### config.mk
export PLATFORM = ihp-sg13g2
export DESIGN_NAME = uart_tx_buf
export DESIGN_NICKNAME = d
export VERILOG_FILES = /design/src/rtl/uart_pkg.sv /design/src/rtl/uart_sync_fifo.sv /design/src/rtl/uart_tx_buf.sv
export SDC_FILE = /design/constraint.sdc
export NUM_CORES = 1
export LEC_CHECK = 0
export BUFFER_PORTS_ARGS = -buffer_cell sg13g2_buf_1
export CORE_AREA = 20 20 267 147
export CTS_CLUSTER_DIAMETER = 200
export DETAILED_ROUTE_END_ITERATION = 16
export DIE_AREA = 0 0 287 167
export PLACE_DENSITY_LB_ADDON = 0.1
export SETUP_SLACK_MARGIN = 0.2
export SLEW_MARGIN = 5
export SYNTH_ARGS = -nofsm -noshare
export SYNTH_HDL_FRONTEND = slang
export SYNTH_SLANG_ARGS = --single-unit
### constraint.sdc
create_clock -name clk -period 1.6 [get_ports clk]
set_input_delay 0.08 -clock clk [delete_from_list [all_inputs] [get_ports clk]]
set_output_delay 0.08 -clock clk [all_outputs]
set_load 0.01 [all_outputs]
### src/rtl/uart_pkg.sv
// uart_pkg: shared UART transmitter state encoding and parity-mode values
package uart_pkg;
  typedef enum logic [2:0] {IDLE, START, DATA, PARITY, STOP} uart_tx_state_t;
  localparam logic [1:0] PAR_NONE = 2'b00;
  localparam logic [1:0] PAR_EVEN = 2'b01;
  localparam logic [1:0] PAR_ODD  = 2'b10;
endpackage

### src/rtl/uart_sync_fifo.sv
// uart_sync_fifo: single-clock FIFO with occupancy count; pushes while full and pops while empty are ignored
module uart_sync_fifo #(
  parameter int WIDTH = 8,
  parameter int DEPTH = 16
) (
  input  logic                     clk,
  input  logic                     rst,
  input  logic                     push,
  input  logic [WIDTH-1:0]         push_data,
  input  logic                     pop,
  output logic [WIDTH-1:0]         pop_data,
  output logic                     full,
  output logic                     empty,
  output logic [$clog2(DEPTH):0]   count
);
  localparam int AW = $clog2(DEPTH);
  localparam logic [AW:0] FULL_CNT = (AW+1)'(DEPTH);
  logic [WIDTH-1:0] mem [DEPTH];
  logic [AW-1:0] wr_ptr, rd_ptr;
  logic do_push, do_pop;
  assign full = count == FULL_CNT;
  assign empty = count == '0;
  assign do_push = push && !full;
  assign do_pop = pop && !empty;
  assign pop_data = mem[rd_ptr];
  always_ff @(posedge clk)
    if (do_push) mem[wr_ptr] <= push_data;
  always_ff @(posedge clk)
    if (rst) begin
      wr_ptr <= '0;
      rd_ptr <= '0;
      count <= '0;
    end else begin
      if (do_push) wr_ptr <= wr_ptr + AW'(1);
      if (do_pop) rd_ptr <= rd_ptr + AW'(1);
      count <= count + (AW+1)'(do_push) - (AW+1)'(do_pop);
    end
endmodule

### src/rtl/uart_tx_buf.sv
// uart_tx_buf: FIFO-buffered LSB-first UART transmitter; parity frames exist only with UART_TX_PARITY_EN
module uart_tx_buf #(
  parameter int CLOCK_FREQ = 50_000_000,
  parameter int BAUD       = 115200,
  parameter int DATA_BITS  = 8,
  parameter int STOP_BITS  = 1,
  parameter int FIFO_DEPTH = 16
) (
  input  logic                          clk,
  input  logic                          rst,
  input  logic [DATA_BITS-1:0]          s_data,
  input  logic                          s_valid,
  output logic                          s_ready,
`ifdef UART_TX_PARITY_EN
  input  logic [1:0]                    parity_mode,
`endif
  output logic                          tx,
  output logic                          busy,
  output logic [$clog2(FIFO_DEPTH):0]   fifo_count
);
  import uart_pkg::*;
  localparam int BIT_TICKS = CLOCK_FREQ / BAUD;
  localparam int TW = $clog2(STOP_BITS * BIT_TICKS);
  localparam int BW = $clog2(DATA_BITS + 1);
  localparam logic [TW-1:0] BIT_LAST = TW'(BIT_TICKS - 1);
  localparam logic [TW-1:0] STOP_LAST = TW'(STOP_BITS * BIT_TICKS - 1);
  localparam logic [BW-1:0] DATA_LAST = BW'(DATA_BITS - 1);
  uart_tx_state_t state;
  logic [TW-1:0] tick_cnt;
  logic [BW-1:0] bit_cnt;
  logic [DATA_BITS-1:0] shift_reg, head;
  logic full, empty, pop, tick_done;
`ifdef UART_TX_PARITY_EN
  logic par_en, par_bit;
`endif
  assign tick_done = tick_cnt == '0;
  assign pop = !empty && (state == IDLE || (state == STOP && tick_done));
  assign s_ready = !full;
  uart_sync_fifo #(.WIDTH(DATA_BITS), .DEPTH(FIFO_DEPTH)) u_fifo (
    .clk(clk), .rst(rst), .push(s_valid), .push_data(s_data), .pop(pop),
    .pop_data(head), .full(full), .empty(empty), .count(fifo_count)
  );
  // tx is driven from the current state, so the line trails the FSM by one cycle
  always_ff @(posedge clk)
    if (rst) begin
      state <= IDLE;
      tx <= 1'b1;
      busy <= 1'b0;
      tick_cnt <= '0;
      bit_cnt <= '0;
      shift_reg <= '0;
`ifdef UART_TX_PARITY_EN
      par_en <= 1'b0;
      par_bit <= 1'b0;
`endif
    end else begin
      tx <= 1'b1;
      busy <= 1'b1;
      if (pop) begin
        state <= START;
        shift_reg <= head;
        tick_cnt <= BIT_LAST;
`ifdef UART_TX_PARITY_EN
        par_en <= parity_mode == PAR_EVEN || parity_mode == PAR_ODD;
        par_bit <= ^head ^ (parity_mode == PAR_ODD);
`endif
      end
      case (state)
        IDLE: busy <= !empty;
        START: begin
          tx <= 1'b0;
          tick_cnt <= tick_done ? BIT_LAST : tick_cnt - TW'(1);
          if (tick_done) begin
            state <= DATA;
            bit_cnt <= '0;
          end
        end
        DATA: begin
          tx <= shift_reg[0];
          if (!tick_done) tick_cnt <= tick_cnt - TW'(1);
          else begin
            shift_reg <= shift_reg >> 1;
            bit_cnt <= bit_cnt + BW'(1);
            tick_cnt <= BIT_LAST;
            if (bit_cnt == DATA_LAST) begin
`ifdef UART_TX_PARITY_EN
              state <= par_en ? PARITY : STOP;
              tick_cnt <= par_en ? BIT_LAST : STOP_LAST;
`else
              state <= STOP;
              tick_cnt <= STOP_LAST;
`endif
            end
          end
        end
`ifdef UART_TX_PARITY_EN
        PARITY: begin
          tx <= par_bit;
          tick_cnt <= tick_done ? STOP_LAST : tick_cnt - TW'(1);
          if (tick_done) state <= STOP;
        end
`endif
        STOP: begin
          if (!tick_done) tick_cnt <= tick_cnt - TW'(1);
          else begin
            busy <= !empty;
            if (empty) state <= IDLE;
          end
        end
        default: state <= IDLE;
      endcase
    end
endmodule

# ---- Word-level counts from Yosys, hierarchy flattened
# Memories as Yosys holds them, arrays and structs flattened. A register that Yosys moved wholly into a read port is not among the register bits.
# Cells that the tools add are included.
dict set report totals {
  register_bits 39
  ram_bits 128
  input_bits 11
  output_inout_bits 8
  mem_count 1
}
dict set report op_classes {
  addsub 6
  n_eq_ne 7
  n_mux 24
  n_reduce_logical 13
}
# memory depth word_bits rd rd_ports_with_merged_regs wr line
set memory_table {}
lappend memory_table {u_fifo.mem 16 8 1 1 1 uart_sync_fifo.sv:18} ;# logic [WIDTH-1:0] mem [DEPTH];
# operator count
set op_table {}
lappend op_table {{$mux W9} 3}
lappend op_table {{$mux W8} 3}
lappend op_table {{$mux W3} 6}
lappend op_table {{$pmux W9 S2} 1}
lappend op_table {{$mux W4} 4}
lappend op_table {{$add A4 B1 Y4 const B} 3}
lappend op_table {{$pmux W3 S4} 1}
lappend op_table {{$logic_not A9 Y1} 1}
lappend op_table {{$sub A9 B1 Y9 const B} 1}
lappend op_table {{$pmux W4 S2} 1}
lappend op_table {{$add A5 B1 Y5} 1}
lappend op_table {{$eq A5 B5 Y1 const B} 1}
lappend op_table {{$logic_not A5 Y1} 1}
lappend op_table {{$sub A5 B1 Y5} 1}
lappend op_table {{$eq A4 B3 Y1 const B} 1}
lappend op_table {{$logic_and A1 B1 Y1} 4}
lappend op_table {{$ne A2 B2 Y1 const B} 2}
lappend op_table {{$pmux W1 S2} 2}
lappend op_table {{$eq A3 B1 Y1 const B} 1}
lappend op_table {{$eq A3 B2 Y1 const B} 1}
lappend op_table {{$eq A3 B3 Y1 const B} 1}
lappend op_table {{$logic_not A3 Y1} 1}
lappend op_table {{$mux W1} 3}
lappend op_table {{$reduce_and A3 Y1} 1}
lappend op_table {{4 further kinds} 5}

# ---- Longest topological paths before layout
# Gate-level depths: netlist (run 1).
dict set report logic_depth {
  word_depth 8
  mapped_depth 8
  mapped_depth_nobuf 5
}

# ---- Hierarchy
# From an unflattened synthesis (run 1), not the netlist that was laid out.
dict set report hier_totals {
  cells_unflattened 669
  area_unflattened_um2 15269.3
}
# mod n_inst cells_each area_per_inst_um2 seq_area_each_um2
set by_module_without_submodules {}
lappend by_module_without_submodules {uart_sync_fifo 1 490 12544.2 7103.4}
lappend by_module_without_submodules {uart_tx_buf 1 179 2725.2 1273.7}

# ---- Worst setup path before layout (run 1)
# OpenSTA, ideal clock, no wires.
dict set report synth_timing {
  kind {reg-to-reg}
  start {register (tool-made name)}
  end {register shift_reg[7]}
  t_arrival_ns 1.144
  setup_slack_ns 0.310
  stages_incl_launch_ff 8
  period_less_slack_ns 1.290
  path_cell_list {dfrbpq_1 -> buf_2 -> buf_4 -> buf_4 -> mux4_1 -> a22oi_1 -> a21o_1 -> a221oi_1}
}
# item line
set synth_lines {}
lappend synth_lines {{end signal, assigned} uart_tx_buf.sv:82} ;# shift_reg <= shift_reg >> 1;
lappend synth_lines {{end, declared} uart_tx_buf.sv:31} ;# logic [DATA_BITS-1:0] shift_reg, head;

# ---- Worst setup path in the final report (run 1)
dict set report layout_timing {
  start {register u_fifo.count[2]}
  end {memory u_fifo.mem[10][2]}
}
dict set report layout_via {
  elab_chain_len 5
}
# item line
set layout_rtl {}
lappend layout_rtl {{start, declared} uart_sync_fifo.sv:14} ;# output logic [$clog2(DEPTH):0] count
lappend layout_rtl {{start signal, assigned} uart_sync_fifo.sv:36} ;# count <= count + (AW+1)'(do_push) - (AW+1)'(do_pop);
lappend layout_rtl {{$eq A5 B5 Y1} uart_sync_fifo.sv:21} ;# assign full = count == FULL_CNT;
lappend layout_rtl {{$logic_not A1 Y1} uart_sync_fifo.sv:23} ;# assign do_push = push && !full;
lappend layout_rtl {{$logic_and A1 B1 Y1} uart_sync_fifo.sv:23}
lappend layout_rtl {{$mux W1} uart_sync_fifo.sv:27} ;# if (do_push) mem[wr_ptr] <= push_data;
lappend layout_rtl {{$mux W1 (implied by the code)} uart_sync_fifo.sv:27}
lappend layout_rtl {{end, declared} uart_sync_fifo.sv:18}
# No other way between the ends.

==> flow_summary.ini, run 1 <==
[power_and_ir_drop]
power_leakage_uw = 0.838
power_density_nw_per_um2 = 733
power_uw = 13500
ir_drop_mv = 11.9

[sta]
holdWs_ns = 0.00962
finalClockSkew_ns = 0.00727
tns_ns = 0
fin_crit_sh_pct = 81.6
fmax_ghz = 0.766
rsz0062_at_grt = no
drv_slew = 0
setup_viol = 0
slew_headroom_pct = 88.0
fin_crit_ns = 1.31
drv_fanout = 1
tightestPinTransition_ns = 0.302
finalHoldViolCount = 0
final.setup.worst_slack_ns = 0.294

[synth]
synth_ff_type = dfrbpq_1
synth.area.top_cells = dfrbpq_1 (55%), mux2_1 (17%), mux4_1 (8.6%)
yosys-top-cells-count = dfrbpq_1 (171), mux2_1 (138), buf_1 (39), mux4_1 (34), nor2_1 (26)
ys_types = 36
yosysTopAreaCell = dfrbpq_1
synth_area_sq_um = 15100
syn_area_per_cell_sq_um = 23.5
synth_top_area_share_pct = 55.5
seq_area_frac_synth_pct = 55.5
synth_compound_area_share_pct = 4.99
synth_xor_area_share_pct = 1.15
synth_warnings = 1
synth_comb_area_leader = multiplexers
synth.most_common_cell = dfrbpq_1
postSynthCellCount = 643
yosys.area_share.simple_pct = 8.31
ys_seq_elements = 171
synthMuxAreaShare_pct = 25.4

[min_path]
hold_path_depth = 3
holdPathEnd = u_fifo.count[2]$_SDFF_PP0_
hp-class = in2reg
holdCritStartpoint = rst

[drt]
drt-metal2-wl_mm = 12.8
dr_wl_metal3_mm = 12.4
routed_wirelength_mm = 25.4
wl_per_cell_um = 27.6
via_count = 5245
drtIter0Drc = 186
dr.pass1.iters = 4
vias_per_cell = 5.70
route.detailed.drc = 0
highest_layer = Metal5
route.metal4.wl_um = 217
postRouteAntennaNets = 0

[cts]
cts_buffers = 49
cts_tree = done
clockBufferDepth = 3
cts_max_level = 5
insertion_delay_ns = 0.37
cts_sinks = 171
cts_root_buf = buf_8
clkTransAtPathRegs_ns = 0.03

[finish]
drive_above_1_share_pct = 11.1
largest_register_ffs = 128
final_cells = 920
antennaDiodeCount = 0
nets = 922
syn_to_final_growth_pct = 21.8

[place]
io_buffers = 18
dp_hpwl_mm = 18.2
gp_congestion = 0.460
placed_cells = 845
dp_slack_ns = 0.0834

[worst_setup_path]
path_max_fanout = 8
critPathKind = reg2reg
reg2reg_slack_ns = 0.29
crit_arrival_ns = 1.55
crit_path_start_kind = flop
end_kind = flop
cp.required_ns = 1.85
r2r_end = u_fifo.mem[10][2]$_DFFE_PP_
r2r-start = u_fifo.count[2]$_SDFF_PP0_
r2r_cells = 8

[floorplan]
core-area_sq_um = 29800
die_w_um = 287
ios = 19
die_y_um = 167
start_util_pct = 50.6
n_tap_cell = 0
std_cell_rows = 32
design.die.area_sq_um = 47900

[grt]
grt-ovfl-total = 0
antenna_found_initial = 0
grt_pass1_wl_mm = 39.8
grt_max_degree = 17
grtUsageTotal_pct = 7.17
grt_pass1_vias = 5875

[outcome]
status = complete, but fails checks
violations = max-fanout violations

[flow_run]
drv_cap = 0
through the flow:
step | util (%) | instance area [sq um]
floorplan | - | 16300
global placement | 55.4 | 16500
detailed placement | 55.4 | 16500
CTS | 61.2 | 18300
global route | 61.6 | 18400
finish | 61.6 | 18400
per-layer routing:
| layer | GRT usage, % | vias to the layer above |
|---|---|---|
| Metal4 | 0.0895 | 2 |
| Metal1 | - | 2861 |
| Metal5 | 0 | - |
| Metal2 | 15.8 | 2340 |
| Metal3 | 13.0 | 42 |
how the worst max path moves through the flow:
stage	from	cells past startpoint	slack, ns	to
floorplan	flop	7	0.31	shift_reg[7]$_SDFF_PP0_
global placement	tick_cnt[0]$_SDFF_PP0_	6	0.11	shift_reg[4]$_SDFF_PP0_
detailed placement	u_fifo.count[0]$_SDFF_PP0_	5	0.08	u_fifo.mem[14][1]$_DFFE_PP_
CTS	u_fifo.count[2]$_SDFF_PP0_	7	0.20	u_fifo.mem[12][7]$_DFFE_PP_
global route	u_fifo.count[2]$_SDFF_PP0_	8	0.20	u_fifo.mem[10][6]$_DFFE_PP_
finish	u_fifo.count[2]$_SDFF_PP0_	8	0.29	u_fifo.mem[10][2]$_DFFE_PP_
power by group:
group          switching (uW)  internal, uW
sequential                270          6610
combinational            1070          1130
clock                    1420          2980
critical path: stages (launching register included):
cell and delay [ns]:
dfrbpq_1 0.19, or4_1 0.23, o21ai_1 0.10, buf_2 0.11, nor3_1 0.06, buf_1 0.13, nand2_1 0.05, buf_4 0.14
mux2_1 0.18
layout by cell type, fill, tap and decap left out, types with 7 or more instances in the layout:
master / n
tiehi: 171
dfrbpq_1: 168
mux2_1: 138
buf_1: 75
buf_8: 39
mux4_1: 34
nor2_1: 25
inv_1: 24
nand2_1: 22
a21oi_1: 20
nand2b_1: 17
o21ai_1: 16
buf_16: 16
buf_4: 13
buf_2: 12
nor2b_1: 11
a221oi_1: 11
a22oi_1: 11
nand3_1: 10
nor3_1: 9
and2_1: 9
or2_1: 7
xor2_1: 7
kinds of logic (layout without fill, tap and decap cells):
family / after synthesis / in the layout
muxes: 174 / 174
DFF: 171 / 171
and+or+nand+nor: 138 / 138
buffers and inverters: 78 / 185
AOI/OAI and AO/OA: 69 / 69
xor gates and xnor gates: 12 / 12
other: 1 / 171
cell type report:
type / instances / area (sq um)
Fill cell: 1437 / 11400
Sequential cell: 171 / 8380
Multi-Input combinational cell: 393 / 6050
Clock buffer: 49 / 1500
Tie cell: 171 / 1240
Timing Repair Buffer: 112 / 1080
Inverter: 13 / 70.8
Clock inverter: 11 / 59.9
what timing repair did:
action / 4_1_cts / 5_1_grt
hold endpoints to repair: 19 / 0
setup buffers: 5 / 4
resized for setup: 2 / 19
hold buffers: 6 / 0
pin swaps: 6 / 5
setup endpoints to repair: 28 / 79
No activity file was read; power rests on OpenSTA's default activity.
==> run 2, diff against run 1 <==
==> constraint.sdc (replaced) <==
create_clock -name clk -period 1.3 [get_ports clk]
set_input_delay 0.065 -clock clk [delete_from_list [all_inputs] [get_ports clk]]
set_output_delay 0.065 -clock clk [all_outputs]
set_load 0.01 [all_outputs]
==> run 2 against run 1 <==
Net effect:
- setup slack worse by 0.29 ns
- clock skew hardly changed
- clock power is 24% higher
- first-iteration DRC count is 14% higher
- sequential power is 23% higher
- hold slack better by 0.022 ns
- cell area is 5.7% higher
- global-route usage is 0.32 points higher
- maximum frequency is 0.57% higher
- the run still ends with max-fanout violations unresolved
- sequential cell count stayed put
- wire length is 5.8% higher
==> flow_summary.ini, run 2 (synthesis results as in run 1) <==
[cts]
cts_root_buf = buf_8
insertion_delay_ns = 0.37
cts_buffers = 49
cts_sinks = 171
clkTransAtPathRegs_ns = 0.03
cts_tree = done
cts_max_level = 5
clockBufferDepth = 3

[drt]
drtIter0Drc = 212
routed_wirelength_mm = 26.9
route.detailed.drc = 0
postRouteAntennaNets = 0
wl_per_cell_um = 27.9
vias_per_cell = 5.72
via_count = 5519
dr.pass1.iters = 4

[finish]
final_cell_mix = tiehi (171), dfrbpq_1 (159), mux2_1 (138)
final_area_sq_um = 19400
nets = 965
final_common_cell = tiehi
syn_to_final_growth_pct = 28.7
final_cells = 965
largest_register_ffs = 128
post-route-util_pct = 65.2
drive_above_1_share_pct = 18.5
antennaDiodeCount = 0

[floorplan]
core-area_sq_um = 29800
design.die.area_sq_um = 47900
die_y_um = 167
start_util_pct = 50.6
n_tap_cell = 0
std_cell_rows = 32
ios = 19
die_w_um = 287

[worst_setup_path]
reg2reg_slack_ns = 0.001
crit_path_start_kind = flop
cp.required_ns = 1.55
slowest_stage = nor4_2
critPathMaxStageDelay_ns = 0.24
critPathKind = reg2reg
r2r_end = u_fifo.mem[1][4]$_DFFE_PP_
end_kind = flop
r2r-start = u_fifo.count[0]$_SDFF_PP0_
crit_arrival_ns = 1.54
r2r_cells = 7
crit_chain = nor4_2, a21oi_2, and3_2, buf_1, nand2_2, buf_8, mux2_1
path_max_fanout = 8

[sta]
slew_headroom_pct = 89.0
setup_viol = 0
fmax_ghz = 0.770
finalHoldViolCount = 0
drv_slew = 0
tns_ns = 0
drv_fanout = 1
finalClockSkew_ns = 0.00701
tightestPinTransition_ns = 0.275
rsz0062_at_grt = yes
fin_crit_sh_pct = 99.9
fin_crit_ns = 1.30

[outcome]
violations = max-fanout violations
status = complete, but fails checks

[grt]
antenna_found_initial = 0
grt-ovfl-total = 0
grtUsageTotal_pct = 7.49
grt_pass1_wl_mm = 41.8
grt_max_degree = 17
grt_pass1_vias = 6084

[power_and_ir_drop]
power_leakage_uw = 0.798
power_density_nw_per_um2 = 896
ir_drop_mv = 7.52

[min_path]
holdCritStartpoint = s_data[7]
hp-class = in2reg
holdPathEnd = u_fifo.mem[13][7]$_DFFE_PP_
hold_path_depth = 3

[place]
gp_congestion = 0.460
place_area_sq_um = 17100
placed_cells = 859
io_buffers = 18
dp_hpwl_mm = 19.2

[flow_run]
drv_cap = 0
run 2: cell count changes in the layout (fill, tap and decap cells not counted), sizes merged:
cell / change
buf: +43
dlygate4sd3: +2
run 2: how the worst max path moves through the flow:
stage                                        endpoint                  startpoint  slack (ns)
after CTS                 u_fifo.mem[14][7]$_DFFE_PP_  u_fifo.count[0]$_SDFF_PP0_        0.02
final                      u_fifo.mem[1][4]$_DFFE_PP_  u_fifo.count[0]$_SDFF_PP0_       0.001
after floorplan            u_fifo.mem[7][0]$_DFFE_PP_  u_fifo.count[1]$_SDFF_PP0_        0.09
after global routing      u_fifo.mem[14][2]$_DFFE_PP_  u_fifo.count[3]$_SDFF_PP0_       -0.08
after detailed placement                         flop         state[0]$_SDFF_PP0_       -0.08
after global placement                           flop         state[0]$_SDFF_PP0_       -0.05
run 2: timing repair:
item | CTS | global route
endpoints found under the hold margin | 29 | 0
gates resized for setup | 53 | 26
pin swaps | 35 | 29
endpoints found under the setup margin | 164 | 169
setup buffers | 22 | 14
hold buffers | 8 | 0
run 2: critical path: cells and delay by family (launching register included):
| kind | cells | cell delay (ns) |
|---|---|---|
| buffers and inverters | 2 | 0.19 |
| AND/OR/NAND/NOR | 3 | 0.46 |
| flip-flops | 1 | 0.19 |
| AO/OA/AOI/OAI | 1 | 0.17 |
| multiplexers | 1 | 0.16 |
run 2: metrics by stage:
stage | hold WS (ns) | power [uW] | worst slack, ns
after floorplan | 0.232 | 10600 | 0.0877
after CTS | 0.0211 | 17200 | 0.0177
after detailed placement | 0.299 | 11300 | -0.0840
final | 0.0312 | 17400 | 0.00114
after global placement | 0.296 | 11300 | -0.0543
after global routing | 0.0469 | 18000 | -0.0840
run 2: layout make-up:
type	count	area (sq um)
clock buffer	51	1520
clock inverter	11	59.9
fill	1369	10400
inverter	13	72.6
multi-input combinational	393	6210
sequential	171	8400
tie	171	1240
timing repair buffer	155	1950
run 2: metal layers:
metal   wire (um)  vias to the layer above  GRT usage (%)  part of all wire, %
Metal5          0                        -              0                    0
Metal4        514                        0          0.242                  1.9
Metal3      13000                       64           13.4                   48
Metal2      13400                     2506           16.7                   50
Metal1          -                     2949              -                    -
run 2: report_power, final:
group	switching, uW	internal (uW)	total (uW)
Sequential	334	8150	8480
Clock	1760	3690	5450
Combinational	1550	1930	3480
Total	3650	13800	17400
==> run 3, diff against run 2 <==
--- a/config.mk
+++ b/config.mk
@@ -11,7 +11,6 @@
 export DETAILED_ROUTE_END_ITERATION = 16
 export DIE_AREA = 0 0 287 167
 export PLACE_DENSITY_LB_ADDON = 0.1
-export SETUP_SLACK_MARGIN = 0.2
 export SLEW_MARGIN = 5
 export SYNTH_ARGS = -nofsm -noshare
 export SYNTH_HDL_FRONTEND = slang
==> constraint.sdc (replaced) <==
create_clock -name clk -period 1.26 [get_ports clk]
set_input_delay 0.063 -clock clk [delete_from_list [all_inputs] [get_ports clk]]
set_output_delay 0.063 -clock clk [all_outputs]
set_load 0.01 [all_outputs]
==> run 3 against run 2 <==
Net effect:
- the flow finishes with violations (max-fanout violations, negative setup slack)
- die area stayed put
- critical path depth is 1 higher
- clock-buffer cell count decreased by 2
- cell area up 0.50%
- non-clock buffer count rose by 18
- via count grew 1.3%
- clock skew about the same
- wire length grew 1.5%
- combinational power grew 4%
- critical path type unchanged
==> flow_summary.ini, run 3 (synthesis results as in run 1) <==
[outcome]
status = complete, but fails checks
violations = max-fanout violations, negative setup slack

[cts]
clockBufferDepth = 3
cts_max_level = 5
insertion_delay_ns = 0.37
clkTransAtPathRegs_ns = 0.03
cts_tree = done
cts_buffers = 49
cts_root_buf = buf_8
cts_sinks = 171

[grt]
grt_max_degree = 17
antenna_found_initial = 0
grt-ovfl-total = 0
grt_pass1_wl_mm = 41.7
grt_pass1_vias = 6014
grtUsageTotal_pct = 7.53

[drt]
dr_wl_metal3_mm = 13.3
routed_wirelength_mm = 27.3
drtIter0Drc = 205
postRouteAntennaNets = 0
wl_per_cell_um = 27.8
vias_per_cell = 5.70
route.detailed.drc = 0
route.metal4.wl_um = 496
via_count = 5592
drt-metal2-wl_mm = 13.5
dr.pass1.iters = 4

[place]
dp_hpwl_mm = 19.3
dp_slack_ns = -0.132
io_buffers = 18
placed_cells = 887
gp_congestion = 0.464

[worst_setup_path]
r2r-start = u_fifo.count[0]$_SDFF_PP0_
critPathMaxStageDelay_ns = 0.21
cp-startpoint = u_fifo.count[0]$_SDFF_PP0_
crit_arrival_ns = 1.53
path_buf_inv = 3
end_kind = flop
critPathKind = reg2reg
path_max_fanout = 5
cpLargestDelayFamily = compound AO/OA/AOI/OAI gates
slowest_stage = a221oi_1
crit_chain = buf_2, nor4_2, buf_2, a221oi_1, buf_2, and2_2, nand4_1, a221oi_1
crit_path_start_kind = flop
cp.required_ns = 1.48
crit_top_cell = buf_2

[sta]
tns_ns = -0.460
drv_slew = 0
rsz0062_at_grt = yes
holdWs_ns = 0.0554
slew_headroom_pct = 88.8
final.setup.worst_slack_ns = -0.0482
finalHoldViolCount = 0
tightestPinTransition_ns = 0.280
fin_crit_ns = 1.31
drv_fanout = 1
fin_crit_sh_pct = 104
fmax_ghz = 0.764
setup_viol = 26
finalClockSkew_ns = 0.00749

[flow_run]
drv_cap = 0

[power_and_ir_drop]
ir_drop_mv = 17.1
netSwitchingFraction_pct = 21.0
power.share.clock_pct = 31.3
power_leakage_uw = 0.796
p_seq_share_pct = 48.4
power_frac_comb_pct = 20.3
power_density_nw_per_um2 = 918
net-switching-power_uw = 3760
internal_power_uw = 14200

[finish]
nets = 983
final-seq-area_sq_um = 8390
syn_to_final_growth_pct = 29.4
antennaDiodeCount = 0
drive_above_1_share_pct = 17.5
final_cell_mix = tiehi (171), dfrbpq_1 (165), mux2_1 (138)
final_cells = 981
largest_register_ffs = 128
fillCellCount = 1362
multiInputGateArea_sq_um = 6160
final_common_cell = tiehi
post-route-util_pct = 65.5

[min_path]
hp-class = in2reg
holdCritStartpoint = rst

[floorplan]
std_cell_rows = 32
ios = 19
core-area_sq_um = 29800
start_util_pct = 50.6
n_tap_cell = 0
die_w_um = 287
die_y_um = 167
design.die.area_sq_um = 47900
[run 3: cell types whose count changed in the layout (fill, tap and decap cells not counted), sizes merged]
cell and delta:
buf +16
[run 3: layout make-up]
type / count / area share [%]
clock inverter: 11 / 0.306
multi-input combinational: 393 / 31.5
tie: 171 / 6.35
inverter: 13 / 0.362
timing repair buffer: 173 / 10.8
clock buffer: 49 / 7.70
sequential: 171 / 42.9
[run 3: power groups by stage]
stage          clock [uW]  combinational (uW)  sequential, uW
3_5_place_dp            0                2980            8740
3_3_place_gp            0                2940            8720
2_1_floorplan           0                2170            8660
4_1_cts              5670                3270            8680
5_1_grt              5920                3940            8740
6_report             5620                3630            8690
[run 3: worst paths after layout]
kind | to | slack (ns) | cells past startpoint
max | shift_reg[0]$_SDFF_PP0_ | -0.05 | 8
min | tick_cnt[3]$_SDFF_PP0_ | 0.06 | 3
max reg2reg | shift_reg[0]$_SDFF_PP0_ | -0.05 | 8
min reg2reg | shift_reg[2]$_SDFF_PP0_ | 0.31 | 2
[run 3: routing by layer]
metal,track usage [%],share of wire (%),up-vias
Metal1,-,-,2979
Metal2,16.9,50,2537
Metal3,13.5,49,74
Metal4,0,1.8,2
Metal5,0,0.011,-
[run 3: what timing repair did]
action | CTS | global route
pin swaps | 17 | 31
gates resized for setup | 31 | 45
endpoints found under the hold margin | 23 | 0
setup endpoints to repair | 153 | 148
hold buffers | 8 | 0
setup buffers | 22 | 8
[run 3: per-stage QoR]
step	total power (uW)	area [sq um]
6_report	17900	19500
3_5_place_dp	11700	17200
3_3_place_gp	11700	17200
4_1_cts	17600	19300
5_1_grt	18600	19500
2_1_floorplan	10800	16300
[run 3: tightest hold or removal path, delay by kind of cell]
kind                   cells  cell delay [ns]
AO/OA/AOI/OAI              1             0.05
buffers and inverters      2             0.28
